`config.mk`:
```
export PLATFORM = asap7
export DESIGN_NAME = vs10xx_stream_ctrl
export DESIGN_NICKNAME = d
export VERILOG_FILES = /design/src/rtl/vs10xx_stream_ctrl.sv
export SDC_FILE = /design/constraint.sdc
export NUM_CORES = 1
export LEC_CHECK = 0
export BUFFER_PORTS_ARGS = -buffer_cell BUFx2_ASAP7_75t_R
export CAP_MARGIN = 5
export CORE_MARGIN = 1
export CORE_UTILIZATION = 60
export CORNER = WC
export CTS_CLUSTER_SIZE = 25
export DETAILED_ROUTE_END_ITERATION = 10
export PLACE_DENSITY = 0.95
export SETUP_SLACK_MARGIN = 2.0
export SYNTH_ARGS = -nofsm -noshare
export SYNTH_HDL_FRONTEND = slang
export SYNTH_SLANG_ARGS = --single-unit
export TNS_END_PERCENT = 50
```
`constraint.sdc`:
```
# times in ps, capacitances in fF
create_clock -name clk -period 760 [get_ports clk]
set_clock_uncertainty 20 [all_clocks]
set_input_delay 38 -clock clk [delete_from_list [all_inputs] [get_ports clk]]
set_output_delay 38 -clock clk [all_outputs]
set_load 0.5 [all_outputs]
```
`src/rtl/vs10xx_stream_ctrl.sv`:
```
// rtl/vs10xx_stream_ctrl.sv - VS10xx decoder controller: reset, SCI init, DREQ-gated SDI streaming
module vs10xx_stream_ctrl #(
  parameter int DATA_W     = 32,
  parameter int ADDR_W     = 17,
  parameter int TRACK_W    = 3,
  parameter int BOOT_CYC   = 2000,
  parameter int HRESET_CYC = 2000,
  parameter int SRESET_CYC = 10000,
  parameter int GAP_CYC    = 2000,
  parameter int SCK_DIV    = 1
) (
  input  logic               clk,
  input  logic               rst,
  input  logic               play,
  input  logic [TRACK_W-1:0] track,
  input  logic [15:0]        volume,
  input  logic [15:0]        bass,
  input  logic               DREQ,
  output logic               mem_req,
  output logic [ADDR_W-1:0]  mem_addr,
  input  logic [DATA_W-1:0]  mem_data,
  input  logic               mem_valid,
  input  logic               mem_last,
  output logic               XCS,
  output logic               XDCS,
  output logic               SCK,
  output logic               SI,
  output logic               XRESET,
  output logic               busy,
  output logic               track_done
);

  // Shift register is wide enough for either a 32-bit SCI frame or one SDI word.
  localparam int SH_W  = (DATA_W > 32) ? DATA_W : 32;
  localparam int C1    = (BOOT_CYC > HRESET_CYC) ? BOOT_CYC : HRESET_CYC;
  localparam int C2    = (SRESET_CYC > GAP_CYC) ? SRESET_CYC : GAP_CYC;
  localparam int CMAX  = (C1 > C2) ? C1 : C2;
  localparam int CNT_W = $clog2(CMAX + 1);
  localparam int DV_W  = $clog2(SCK_DIV) + 1;
  localparam logic [DV_W-1:0] DV_LAST = DV_W'(SCK_DIV - 1);

  localparam logic [2:0] S_BOOT  = 3'd0;
  localparam logic [2:0] S_HRST  = 3'd1;
  localparam logic [2:0] S_SWAIT = 3'd2;
  localparam logic [2:0] S_SCI   = 3'd3;
  localparam logic [2:0] S_GAP   = 3'd4;
  localparam logic [2:0] S_FETCH = 3'd5;
  localparam logic [2:0] S_SDI   = 3'd6;
  localparam logic [2:0] S_DONE  = 3'd7;

  localparam logic [1:0] F_MODE = 2'd0;
  localparam logic [1:0] F_BASS = 2'd1;
  localparam logic [1:0] F_CLKF = 2'd2;
  localparam logic [1:0] F_VOL  = 2'd3;

  function automatic logic [31:0] frame_word(input logic [1:0] sel,
                                             input logic [15:0] b,
                                             input logic [15:0] v);
    logic [31:0] f;
    case (sel)
      F_MODE:  f = {8'h02, 8'h00, 16'h0804};
      F_BASS:  f = {8'h02, 8'h02, b};
      F_CLKF:  f = {8'h02, 8'h03, 16'h7000};
      default: f = {8'h02, 8'h0B, v};
    endcase
    return f;
  endfunction

  logic              rst_meta_q, rst_sync_q;
  logic [TRACK_W-1:0] track_q;
  logic [2:0]        st_q, st_d;
  logic [CNT_W-1:0]  cnt_q, cnt_d;
  logic [SH_W-1:0]   sh_q, sh_d;
  logic [6:0]        nbit_q, nbit_d;
  logic [DV_W-1:0]   dv_q, dv_d;
  logic              ph_q, ph_d, act_q, act_d, tail_q, tail_d;
  logic [1:0]        sel_q, sel_d;
  logic              init_q, init_d, last_q, last_d;
  logic [15:0]       sbass_q, sbass_d, svol_q, svol_d;
  logic              bval_q, bval_d, vval_q, vval_d;
  logic              xcs_q, xcs_d, xdcs_q, xdcs_d, sck_q, sck_d, si_q, si_d;
  logic              xreset_q, xreset_d, mem_req_q, mem_req_d;
  logic [ADDR_W-1:0] mem_addr_q, mem_addr_d;
  logic              busy_q, busy_d, tdone_q, tdone_d;

  logic       do_wd, ld_en;
  logic [1:0] ld_sel;
  logic [6:0] nbit_nx;
  logic       go, bass_chg, vol_chg, trk_chg;

  assign nbit_nx  = nbit_q - 7'd1;
  assign go       = DREQ && play;
  assign bass_chg = !bval_q || (bass != sbass_q);
  assign vol_chg  = !vval_q || (volume != svol_q);
  assign trk_chg  = (track != track_q);

  // Reset release is synchronised; assertion acts immediately through the async path.
  always_ff @(posedge clk or negedge rst) begin
    if (!rst) begin
      rst_meta_q <= 1'b0;
      rst_sync_q <= 1'b0;
      track_q    <= '0;
    end else begin
      rst_meta_q <= 1'b1;
      rst_sync_q <= rst_meta_q;
      track_q    <= track;
    end
  end

  // Next-state logic: sequencer, shared bit engine, word-boundary decisions, restart.
  always_comb begin
    st_d = st_q;       cnt_d = cnt_q;     sh_d = sh_q;       nbit_d = nbit_q;
    dv_d = dv_q;       ph_d = ph_q;       act_d = act_q;     tail_d = tail_q;
    sel_d = sel_q;     init_d = init_q;   last_d = last_q;
    sbass_d = sbass_q; svol_d = svol_q;   bval_d = bval_q;   vval_d = vval_q;
    xcs_d = xcs_q;     xdcs_d = xdcs_q;   sck_d = sck_q;     si_d = si_q;
    xreset_d = xreset_q; mem_req_d = mem_req_q; mem_addr_d = mem_addr_q;
    busy_d = busy_q;   tdone_d = 1'b0;
    do_wd = 1'b0;      ld_en = 1'b0;      ld_sel = sel_q;

    case (st_q)
      S_BOOT: begin
        if (cnt_q == CNT_W'(BOOT_CYC - 1)) begin
          cnt_d = '0; st_d = S_HRST; xreset_d = 1'b0; busy_d = 1'b1;
        end else cnt_d = cnt_q + CNT_W'(1);
      end
      S_HRST: begin
        if (cnt_q == CNT_W'(HRESET_CYC - 1)) begin
          cnt_d = '0; st_d = S_SWAIT; xreset_d = 1'b1;
        end else cnt_d = cnt_q + CNT_W'(1);
      end
      S_SWAIT: begin
        if (cnt_q == CNT_W'(SRESET_CYC - 1)) begin
          cnt_d = '0; init_d = 1'b1; ld_en = 1'b1; ld_sel = F_MODE;
        end else cnt_d = cnt_q + CNT_W'(1);
      end
      S_SCI: begin
        if (tail_q) begin
          tail_d = 1'b0; xcs_d = 1'b1; st_d = S_GAP; cnt_d = '0;
        end else if (!act_q) begin
          // DREQ only gates the first bit; the frame then runs to completion.
          if (DREQ) begin
            act_d = 1'b1; xcs_d = 1'b0; si_d = sh_q[SH_W-1]; dv_d = '0; ph_d = 1'b0;
          end
        end else if (dv_q != DV_LAST) begin
          dv_d = dv_q + DV_W'(1);
        end else if (!ph_q) begin
          dv_d = '0; ph_d = 1'b1; sck_d = 1'b1;
        end else begin
          dv_d = '0; ph_d = 1'b0; sck_d = 1'b0; sh_d = sh_q << 1; nbit_d = nbit_nx;
          if (nbit_nx == 7'd0) begin
            act_d = 1'b0; tail_d = 1'b1; si_d = 1'b0;
          end else si_d = sh_q[SH_W-2];
        end
      end
      S_GAP: begin
        if (cnt_q == CNT_W'(GAP_CYC - 1)) begin
          cnt_d = '0;
          if (init_q) begin
            if (sel_q != F_VOL) begin
              ld_en = 1'b1; ld_sel = sel_q + 2'd1;
            end else begin
              init_d = 1'b0; mem_req_d = 1'b1; st_d = S_FETCH;
            end
          end else do_wd = 1'b1;
        end else cnt_d = cnt_q + CNT_W'(1);
      end
      S_FETCH: begin
        if (mem_valid) begin
          sh_d = SH_W'(mem_data) << (SH_W - DATA_W);
          last_d = mem_last; mem_req_d = 1'b0; nbit_d = 7'(DATA_W);
          st_d = S_SDI; dv_d = '0; ph_d = 1'b0;
          if (go) begin
            act_d = 1'b1; xdcs_d = 1'b0; si_d = mem_data[DATA_W-1];
          end else act_d = 1'b0;
        end
      end
      S_SDI: begin
        if (!act_q) begin
          if (go) begin
            act_d = 1'b1; xdcs_d = 1'b0; si_d = sh_q[SH_W-1]; dv_d = '0; ph_d = 1'b0;
          end
        end else if (dv_q != DV_LAST) begin
          dv_d = dv_q + DV_W'(1);
        end else if (!ph_q) begin
          dv_d = '0; ph_d = 1'b1; sck_d = 1'b1;
        end else begin
          dv_d = '0; ph_d = 1'b0; sck_d = 1'b0; sh_d = sh_q << 1; nbit_d = nbit_nx;
          if (nbit_nx == 7'd0) begin
            act_d = 1'b0; xdcs_d = 1'b1; si_d = 1'b0; do_wd = 1'b1;
          end else if ((nbit_nx[2:0] == 3'd0) && !go) begin
            // Byte boundary with decoder full or paused: park between bytes.
            act_d = 1'b0; xdcs_d = 1'b1; si_d = 1'b0;
          end else si_d = sh_q[SH_W-2];
        end
      end
      default: ;
    endcase

    if (do_wd) begin
      if (bass_chg) begin
        ld_en = 1'b1; ld_sel = F_BASS;
      end else if (vol_chg) begin
        ld_en = 1'b1; ld_sel = F_VOL;
      end else if (last_q) begin
        tdone_d = 1'b1; busy_d = 1'b0; st_d = S_DONE;
      end else begin
        mem_addr_d = mem_addr_q + ADDR_W'(1); mem_req_d = 1'b1; st_d = S_FETCH;
      end
    end

    if (ld_en) begin
      sh_d = SH_W'(frame_word(ld_sel, bass, volume)) << (SH_W - 32);
      sel_d = ld_sel; nbit_d = 7'd32; act_d = 1'b0; tail_d = 1'b0;
      dv_d = '0; ph_d = 1'b0; st_d = S_SCI;
      if (ld_sel == F_BASS) begin sbass_d = bass;   bval_d = 1'b1; end
      if (ld_sel == F_VOL)  begin svol_d  = volume; vval_d = 1'b1; end
    end

    // Held reset after release and track change both restart from BOOT.
    if (!rst_sync_q || trk_chg) begin
      st_d = S_BOOT;   cnt_d = '0;      sh_d = '0;       nbit_d = '0;
      dv_d = '0;       ph_d = 1'b0;     act_d = 1'b0;    tail_d = 1'b0;
      sel_d = F_MODE;  init_d = 1'b0;   last_d = 1'b0;
      sbass_d = '0;    svol_d = '0;     bval_d = 1'b0;   vval_d = 1'b0;
      xcs_d = 1'b1;    xdcs_d = 1'b1;   sck_d = 1'b0;    si_d = 1'b0;
      xreset_d = 1'b1; mem_req_d = 1'b0; mem_addr_d = '0;
      busy_d = 1'b0;   tdone_d = 1'b0;
    end
  end

  // State and output registers; async reset forces idle outputs at once.
  always_ff @(posedge clk or negedge rst) begin
    if (!rst) begin
      st_q <= S_BOOT;   cnt_q <= '0;      sh_q <= '0;       nbit_q <= '0;
      dv_q <= '0;       ph_q <= 1'b0;     act_q <= 1'b0;    tail_q <= 1'b0;
      sel_q <= F_MODE;  init_q <= 1'b0;   last_q <= 1'b0;
      sbass_q <= '0;    svol_q <= '0;     bval_q <= 1'b0;   vval_q <= 1'b0;
      xcs_q <= 1'b1;    xdcs_q <= 1'b1;   sck_q <= 1'b0;    si_q <= 1'b0;
      xreset_q <= 1'b1; mem_req_q <= 1'b0; mem_addr_q <= '0;
      busy_q <= 1'b0;   tdone_q <= 1'b0;
    end else begin
      st_q <= st_d;     cnt_q <= cnt_d;   sh_q <= sh_d;     nbit_q <= nbit_d;
      dv_q <= dv_d;     ph_q <= ph_d;     act_q <= act_d;   tail_q <= tail_d;
      sel_q <= sel_d;   init_q <= init_d; last_q <= last_d;
      sbass_q <= sbass_d; svol_q <= svol_d; bval_q <= bval_d; vval_q <= vval_d;
      xcs_q <= xcs_d;   xdcs_q <= xdcs_d; sck_q <= sck_d;   si_q <= si_d;
      xreset_q <= xreset_d; mem_req_q <= mem_req_d; mem_addr_q <= mem_addr_d;
      busy_q <= busy_d; tdone_q <= tdone_d;
    end
  end

  assign XCS        = xcs_q;
  assign XDCS       = xdcs_q;
  assign SCK        = sck_q;
  assign SI         = si_q;
  assign XRESET     = xreset_q;
  assign mem_req    = mem_req_q;
  assign mem_addr   = mem_addr_q;
  assign busy       = busy_q;
  assign track_done = tdone_q;

endmodule
```
==> flow_metrics.tcl, run 1 <==
set metrics [dict create \
    status "finished clean" \
    dp.cells 1151 \
    grt_pass1_vias 9504 \
    pre_cts_slack_ps 52.92 \
    cp_cell_sequence "BUFx2 -> NOR3x1 -> AND5x1 -> AND5x1 -> OA22x2 -> OA21x2 -> NAND2x1 -> OR3x1 -> BUFx3 -> OAI22x1 -> BUFx2" \
    p_leak_uw 1.712 \
    synth_area_sq_um 121.4 \
    cp.required_ps 830 \
    nFillCells 765 \
    num_antenna_cells 0 \
    seq_area_frac_synth_pct 39.65 \
    ir_worst_vdd_mv 1.322 \
    cpPeakStageDelay_ps 96 \
    h-tree-depth 4 \
    die_h_um 16.23 \
    grt-ovfl-total 0 \
    die_area_sq_um 263.3 \
    syn_inst 876 \
    fin_tns_setup_ps 0 \
    cts_buffers 17 \
    dr.pass1.iters 5 \
    synthFlopType "DFFASRHQNx1" \
    synth_top_area_cell "DFFASRHQNx1" \
    fin_cells 1343 \
    synth_area_leaders "DFFASRHQNx1, OA211x2, AO21x1" \
    max_cap_viol_count 0 \
    yosys.area_share.simple_pct 20.20 \
    setup_slack_ps 9.446 \
    max_slew_margin_pct 24.36 \
    synthXorXnorAreaFrac_pct 6.028 \
    grt_max_degree 69 \
    synth_comb_area_leader "compound AO/OA/AOI/OAI gates" \
    critPathLaunchType "register" \
    ys_ff_latch 127 \
    criticalPathCategory "reg -> reg" \
    avgSynthCellArea_sq_um 0.1386 \
    core_sq_um 198.6 \
    start_util_pct 61.13 \
    crit_path_end_kind "register" \
    dpl.hpwl_mm 1.926 \
    synth_top_area_share_pct 39.65 \
    die_w_um 16.23 \
    route.vias.total 10508 \
    arrival_ps 820 \
    cts_tree "built" \
    cp_slowest_cell "DFFASRHQNx1" \
    avgRoutedWirePerCell_um 2.325 \
    slew_violations 0 \
    portBuffers 97 \
    setup_viol 0 \
    grt_pass1_wl_mm 4.750 \
    fmax_mhz 1332 \
    layout-drive-gt1-share_pct 40.27 \
    antenna_left 0 \
    clock-sinks 127 \
    fin_crit_sh_pct 98.76 \
    critPathMaxFanout 16 \
    synth_compound_area_share_pct 24.42 \
    wl_mm 3.123 \
    final_area_sq_um 149.0 \
    finalWeightedCongestion 0.5783 \
    postPlaceCellArea_sq_um 132.3 \
    num_rows 52 \
    first_iter_violations 331 \
    cts.reportedPaths.clkPinSlew_ps 22 \
    viasPerCell 7.824 \
    seqCellArea_sq_um 48.14 \
    period_needed_ps 750.6 \
    rsz0062_at_grt "false" \
    multiInputGateArea_sq_um 61.50 \
    ios 98 \
    synth_common_cells "DFFASRHQNx1, INVx1, AO21x1, NAND2x1, BUFx2" \
    cts-root-buf "BUFx4" \
    async_reset_ff_share_pct 100.0 \
    hp-class "in -> reg" \
    nets 1299 \
    p_total_uw 296.2 \
    power_density_mw_per_mm2 1988 \
    clock_latency_ps 127 \
    grtUsageTotal_pct 13.89 \
    ys_warn_count 1 \
    cpLargestDelayFamily "simple AND/OR/NAND/NOR gates" \
    hold_violations 0 \
    cts_buffer_depth 2 \
    yosys.area_share.adder_pct 0 \
    worst-slew-pin-transition_ps 242.0 \
    crit_buf_inv 3 \
    synth.most_common_cell "DFFASRHQNx1" \
    drc_errors 0 \
    area_growth_syn_to_layout_pct 22.73 \
    yosysUniqueCellTypes 45 \
]
==> repair_timing <==
| action | CTS | global route |
|---|---|---|
| endpoints found under the setup margin | 0 | 2 |
| hold endpoints to repair | 131 | 10 |
| setup buffers | 0 | 4 |
| hold buffers | 146 | 10 |
==> kinds of logic (layout without fill, tap and decap cells) <==
| family | after synthesis | after routing |
|---|---|---|
| AOI/OAI and AO/OA | 261 | 261 |
| and+or+nand+nor | 255 | 255 |
| buffers and inverters | 187 | 423 |
| DFF | 127 | 127 |
| xor gates and xnor gates | 45 | 45 |
| other | 1 | 128 |
==> sequential cells by signal, indices dropped and copies added, names as in the netlist, 2 cells and up <==
name and flops:
nbit_q 7, track_q 3, cnt_q 14, sbass_q 16, svol_q 16, sh_q 32
st_q 3, mem_addr 17, sel_q 2
==> tightest hold or removal path, cell delays in order <==
cell and delay (ps):
BUFx2 23, BUFx2 27, OA211x2 47, AO32x1 38
==> placed cells by master, fill, tap and decap left out, types with 17 or more instances in the layout <==
| cell type | Yosys | routed |
|---|---|---|
| BUFx2 | 54 | 279 |
| TIEHIx1 | 1 | 128 |
| DFFASRHQNx1 | 127 | 127 |
| INVx1 | 105 | 105 |
| AO21x1 | 65 | 65 |
| NAND2x1 | 60 | 60 |
| OA211x2 | 53 | 53 |
| OR3x1 | 42 | 42 |
| OA21x2 | 31 | 31 |
| XNOR2x2 | 30 | 30 |
| AND2x2 | 30 | 30 |
| AND3x1 | 24 | 24 |
| NOR2x1 | 22 | 22 |
| OAI22x1 | 22 | 22 |
| OR4x1 | 21 | 21 |
| OAI21x1 | 20 | 20 |
| AO22x1 | 19 | 19 |
| AO32x1 | 18 | 18 |
| BUFx10 | 0 | 17 |
==> through the flow <==
step                      utilization, %  hold WS [ps]
final                              75.02         4.176
after global placement             66.60         28.40
after CTS                          74.47        0.3163
after detailed placement           66.60         28.16
after global routing               75.02       0.09534
after floorplan                        -        -24.84
==> final timing paths <==
kind	cells after the start	to	slack [ps]	from
max in group asynchronous	5	XCS	609	rst
setup / recovery	11	svol_q[5]	9	cnt_q[0]
setup reg to reg	11	svol_q[5]	9	cnt_q[0]
hold / removal	4	sh_q[22]	4	mem_data[22]
hold reg to reg	1	rst_sync_q	51	rst_meta_q
min in group asynchronous	5	mem_addr[15]	13	rst
==> layer usage <==
layer / global-route usage (%) / up-vias / wire length, um
M1: - / 3631 / -
M2: 30.38 / 5523 / 872
M3: 29.14 / 1213 / 1623
M4: 4.348 / 139 / 497
M5: 4.002 / 2 / 128
M6: 0 / 0 / 1
M7: 0 / - / 0
==> report_power, final <==
part / switching, uW / internal (uW)
Clock: 65.4 / 91.7
Combinational: 25.5 / 21.2
Sequential: 1.52 / 89.2
Total: 92.4 / 202
==> layout make-up <==
| class | instances | share of cell area, % |
|---|---|---|
| multi-input combinational | 561 | 41.27 |
| sequential | 127 | 32.31 |
| timing repair buffer | 286 | 14.27 |
| tie | 128 | 3.757 |
| inverter | 105 | 3.082 |
| clock buffer | 24 | 2.828 |
| tap | 104 | 2.035 |
| clock inverter | 8 | 0.4501 |
No activity file was read; power rests on OpenSTA's default activity.
==> inputs of run 2 (changes only) <==
--- a/config.mk
+++ b/config.mk
@@ -7,6 +7,7 @@
 export LEC_CHECK = 0
 export BUFFER_PORTS_ARGS = -buffer_cell BUFx2_ASAP7_75t_R
 export CAP_MARGIN = 5
+export CORE_ASPECT_RATIO = 1.75
 export CORE_MARGIN = 1
 export CORE_UTILIZATION = 60
 export CORNER = WC
==> run 2 against run 1 <==
Against the previous run: utilization increased by 0.52 points; final cell count increased by 2.8%; critical path depth decreased by 1; first-iteration DRC count decreased by 33%; combinational power decreased by 2%; count of clock-buffer cells in the layout decreased by 2; non-clock buffer count increased by 4.
==> flow_metrics.tcl, run 2 (synthesis results as in run 1) <==
set metrics [dict create \
    status "finished clean" \
    critPathLaunchType "register" \
    grt_pass1_vias 9410 \
    hp-class "in -> async" \
    cts_buffer_depth 2 \
    r2r_slack_ps 15 \
    grt_max_degree 55 \
    max_slew_margin_pct 26.99 \
    cts-root-buf "BUFx4" \
    grt_pass1_wl_mm 4.606 \
    worst-slew-pin-transition_ps 233.6 \
    area_growth_syn_to_layout_pct 23.93 \
    crit_path_end_kind "register" \
    layout_common_cells "BUFx2, TIEHIx1, DFFASRHQNx1" \
    first_iter_violations 221 \
    clock-sinks 127 \
    max_cap_viol_count 0 \
    route.vias.total 10052 \
    cts_setup_buffers 0 \
    startpoint "svol_q[1]" \
    fmax_mhz 1342 \
    ir_worst_vdd_mv 2.350 \
    rsz0062_at_grt "false" \
    setup_slack_ps 14.57 \
    fin_tns_setup_ps 0 \
    dr.pass1.iters 4 \
    grt-ovfl-total 0 \
    power_density_mw_per_mm2 1997 \
    r2r_cells 10 \
    h-tree-depth 4 \
    r2r-start "svol_q[1]" \
    p_leak_uw 1.724 \
    cts.reportedPaths.clkPinSlew_ps 24 \
    ios 98 \
    regMostFlops "sh_q" \
    die_w_um 12.75 \
    critPathMaxFanout 15 \
    drc_errors 0 \
    dpl.hpwl_mm 1.972 \
    fin_crit_sh_pct 98.08 \
    portBuffers 97 \
    avgRoutedWirePerCell_um 2.077 \
    cts_tree "built" \
    num_rows 69 \
    antenna_left 0 \
    nFillCells 861 \
    hold_violations 0 \
    start_util_pct 60.96 \
    setup_viol 0 \
    die_h_um 20.82 \
    dp.cells 1185 \
    layout_commonest_cell "BUFx2" \
    cpPeakStageDelay_ps 97 \
    endpoint "svol_q[0]" \
    finalWeightedCongestion 0.6089 \
    fin_cells 1381 \
    nets 1303 \
    viasPerCell 7.279 \
    reg2reg_to "svol_q[0]" \
    clock_latency_ps 126 \
    num_antenna_cells 0 \
    cp.required_ps 832 \
    utilization_pct 75.55 \
    core_sq_um 199.2 \
    slew_violations 0 \
    wl_mm 2.868 \
    criticalPathCategory "reg -> reg" \
    layout-drive-gt1-share_pct 40.47 \
    die_area_sq_um 265.5 \
    period_needed_ps 745.4 \
    largest_reg_flops 32 \
    arrival_ps 818 \
    cp_cell_sequence "XNOR2x2 -> OR4x1 -> OR4x1 -> OR4x2 -> AO22x2 -> AND2x4 -> AO21x1 -> BUFx3 -> OAI22x1 -> BUFx2" \
    cts_buffers 17 \
    cp_common_cell "OR4x1" \
    grtUsageTotal_pct 13.35 \
    cp_slowest_cell "DFFASRHQNx1" \
    pre_cts_slack_ps 55.79 \
]
==> run 2: cell count changes in the layout (fill, tap and decap cells not counted), sizes merged <==
cell,before,now
BUF,310,312
INV,113,115
==> run 2: routing by layer <==
metal / wire (um) / track usage [%] / up-vias
M1: - / - / 3642
M4: 346 / 3.106 / 117
M3: 1592 / 29.87 / 916
M6: 0 / 0 / 0
M7: 0 / 0 / -
M2: 786 / 26.86 / 5377
M5: 143 / 5.023 / 0
==> run 2: power by group <==
part	switching (uW)	internal [uW]	leakage, uW
Combinational	24.4	21.2	1.39
Clock	68.4	94.0	0.101
Sequential	1.49	89.2	0.236
==> run 2: worst min-delay path by stage <==
stage / to / cells after the start / start / slack, ps
final: sbass_q[12] / 5 / rst / 3
after global routing: sh_q[13] / 5 / rst / 0.2
after CTS: sh_q[13] / 5 / rst / 0.4
after detailed placement: track_q[2] / 1 / track[2] / 29
after global placement: track_q[0] / 1 / track[0] / 29
after floorplan: XCS / 0 / rst / -25
==> run 2: area by class of cell <==
| class | count | area (sq um) | share of cell area, % |
|---|---|---|---|
| clock buffers | 22 | 4.170 | 2.771 |
| clock inverters | 10 | 0.9477 | 0.6298 |
| inverters | 105 | 4.593 | 3.052 |
| multi-input cells | 561 | 61.50 | 40.87 |
| flip-flops and latches | 127 | 48.14 | 31.99 |
| well taps | 138 | 4.024 | 2.674 |
| tie cells | 128 | 5.599 | 3.721 |
| repair buffers | 290 | 21.51 | 14.29 |
==> run 2: metrics by stage <==
step                      area, sq um  hold slack (ps)  total power [uW]
after global routing            150.5           0.1809             308.3
after floorplan                 127.0           -24.84             117.9
after CTS                       150.0           0.4348             299.1
after global placement          133.3            28.63             129.2
after detailed placement        133.3            28.63             129.6
final                           150.5            2.532             300.5
==> run 2: repair_timing <==
action	CTS	global route
hold buffers	157	7
setup endpoints to repair	0	0
endpoints found under the hold margin	118	7
==> run 2: worst max-delay path, delay by kind of cell, from the launching register on <==
family          cells  cell delay [ps]
simple gates        4              284
buf+inv             2               93
xor+xnor            1               64
flops               1               97
compound gates      3              142
==> inputs of run 3 (changes only) <==
--- a/config.mk
+++ b/config.mk
@@ -14,6 +14,7 @@
 export CTS_CLUSTER_SIZE = 25
 export DETAILED_ROUTE_END_ITERATION = 10
 export PLACE_DENSITY = 0.95
+export REMOVE_ABC_BUFFERS = 1
 export SETUP_SLACK_MARGIN = 2.0
 export SYNTH_ARGS = -nofsm -noshare
 export SYNTH_HDL_FRONTEND = slang
==> constraint.sdc (replaced) <==
# times in ps, capacitances in fF
create_clock -name clk -period 720 [get_ports clk]
set_clock_uncertainty 20 [all_clocks]
set_input_delay 36 -clock clk [delete_from_list [all_inputs] [get_ports clk]]
set_output_delay 36 -clock clk [all_outputs]
set_load 0.5 [all_outputs]
==> run 3 against run 2 <==
Against the previous run: the run now ends with negative hold slack unresolved; total power increased by 7.2%; worst hold slack worse by 3.4 ps; flip-flop and latch count unchanged; clock power rose by 7%; global-route usage is 0.12 points higher; utilization increased by 0.77 points; sequential share of layout area shrank 0.32 points; combinational power is 7.9% higher; sequential power up 5.5%; critical endpoint is now svol_q[6]; largest cell class unchanged; largest power group unchanged; highest routed layer is now M6.
==> flow_metrics.tcl, run 3 (synthesis results as in run 1) <==
set metrics [dict create \
    pwr-share-seq_pct 29.8 \
    die_h_um 20.82 \
    hp-class "in -> async" \
    h-tree-depth 4 \
    fin_hold_ws_ps -0.8400 \
    route.vias.total 10383 \
    power_switching_uw 105.5 \
    core_sq_um 199.2 \
    fin_crit_sh_pct 99.75 \
    max_cap_viol_count 0 \
    start_util_pct 60.96 \
    grtUsageTotal_pct 13.46 \
    p_clk_share_pct 54.4 \
    layout_common_cells "BUFx2, TIEHIx1, DFFASRHQNx1" \
    grt_pass1_wl_mm 4.639 \
    cp_common_cell "OR3x1" \
    layout_commonest_cell "BUFx2" \
    portBuffers 97 \
    num_rows 69 \
    status "complete, but fails checks" \
    period_needed_ps 718.2 \
    criticalPathCategory "reg -> reg" \
    grt_pass1_vias 9534 \
    violations "negative hold slack" \
    cts_buffer_depth 2 \
    die_area_sq_um 265.5 \
    clock_latency_ps 126 \
    worst-slew-pin-transition_ps 225.1 \
    num_antenna_cells 0 \
    finalWeightedCongestion 0.5669 \
    drc_errors 0 \
    ios 98 \
    area_growth_syn_to_layout_pct 25.19 \
    setup_viol 0 \
    clock-sinks 127 \
    avgRoutedWirePerCell_um 2.223 \
    max_slew_margin_pct 29.66 \
    antenna_left 0 \
    critPathLaunchType "register" \
    arrival_ps 790 \
    grt_max_degree 67 \
    dpl.hpwl_mm 1.962 \
    hold_violations 2 \
    ir_worst_vdd_mv 1.530 \
    nets 1312 \
    p_sw_share_pct 32.75 \
    p_int_uw 214.8 \
    crit_path_end_kind "register" \
    cts.reportedPaths.clkPinSlew_ps 23 \
    slew_violations 0 \
    cts_buffers 17 \
    critPathMaxFanout 16 \
    dr.pass1.iters 6 \
    cts_tree "built" \
    first_iter_violations 371 \
    nFillCells 739 \
    cp_slowest_cell "DFFASRHQNx1" \
    die_w_um 12.75 \
    wl_mm 3.090 \
    cts-root-buf "BUFx4" \
    layout-drive-gt1-share_pct 40.89 \
    utilization_pct 76.31 \
    grt-ovfl-total 0 \
    viasPerCell 7.470 \
    fmax_mhz 1392 \
    power_density_mw_per_mm2 2118 \
    regMostFlops "sh_q" \
    cp.required_ps 792 \
    largest_reg_flops 32 \
    cp_cell_sequence "OR4x2 -> OR4x1 -> OR3x1 -> OA33x2 -> AO21x1 -> AND2x2 -> OR3x1 -> BUFx5 -> OAI22x1 -> BUFx2" \
    combPwrFrac_pct 15.8 \
    cpPeakStageDelay_ps 100 \
    p_leak_uw 1.748 \
]
run 3: cell types whose count changed in the layout (fill, tap and decap cells not counted), sizes merged:
cell | before | now
BUF | 312 | 318
AO22 | 20 | 21
CKINVDC | 0 | 2
run 3: repair_timing:
action                                  in CTS  in global routing
endpoints found under the hold margin      130                  6
setup buffers                                0                  7
hold buffers                               149                  6
endpoints found under the setup margin       0                 20
run 3: through the flow:
stage,power (uW),TNS [ps],std cells,instance area [sq um],setup WS [ps]
6_report,322.0,0,1390,152.0,1.835
5_1_grt,328.4,-4.171,1390,152.0,-2.090
4_1_cts,318.1,0,1376,150.7,5.344
3_5_place_dp,137.0,0,1195,134.1,23.80
3_3_place_gp,136.5,0,1195,134.1,32.32
2_1_floorplan,121.9,-6543,921,119.8,-199.2
run 3: path summary, 6_finish.rpt:
path	slack [ps]	depth (start not counted)	start	end
min reg2reg	51	1	rst_meta_q	rst_sync_q
max	2	10	cnt_q[3]	svol_q[6]
min in group clk	2	6	volume[14]	svol_q[14]
max reg2reg	2	10	cnt_q[3]	svol_q[6]
min	-0.8	5	rst	mem_addr[16]
max in group asynchronous	571	5	rst	XRESET
run 3: worst max-delay path, delay by kind of cell, from the launching register on:
family,cells,cell delay [ps]
AO/OA/AOI/OAI,3,135
buffers and inverters,2,90
flip-flops,1,100
AND/OR/NAND/NOR,5,334
run 3: area by class of cell:
type | instances | area (sq um) | share of cell area, %
Tap cell | 138 | 4.024 | 2.647
Multi-Input combinational cell | 562 | 61.76 | 40.63
Clock inverter | 12 | 1.604 | 1.055
Sequential cell | 127 | 48.14 | 31.67
Timing Repair Buffer | 298 | 22.31 | 14.67
Clock buffer | 20 | 3.980 | 2.618
Tie cell | 128 | 5.599 | 3.683
Inverter | 105 | 4.593 | 3.021
run 3: power by group through the flow:
stage / Clock, uW / Sequential (uW) / Combinational [uW]
2_1_floorplan: 0 / 98.9 / 23.0
3_3_place_gp: 0 / 98.1 / 38.5
4_1_cts: 174 / 95.9 / 48.3
3_5_place_dp: 0 / 98.1 / 38.9
5_1_grt: 180 / 96.0 / 52.4
6_report: 175 / 95.9 / 50.7
run 3: routing by layer:
layer  vias up  global-route usage [%]  wire length [um]
M1        3661                       -                 -
M2        5536                   25.38               784
M3        1037                   32.38              1776
M4         147                   2.613               377
M5           2                   4.375               149
M6           0                       0                 1
M7           -                       0                 0
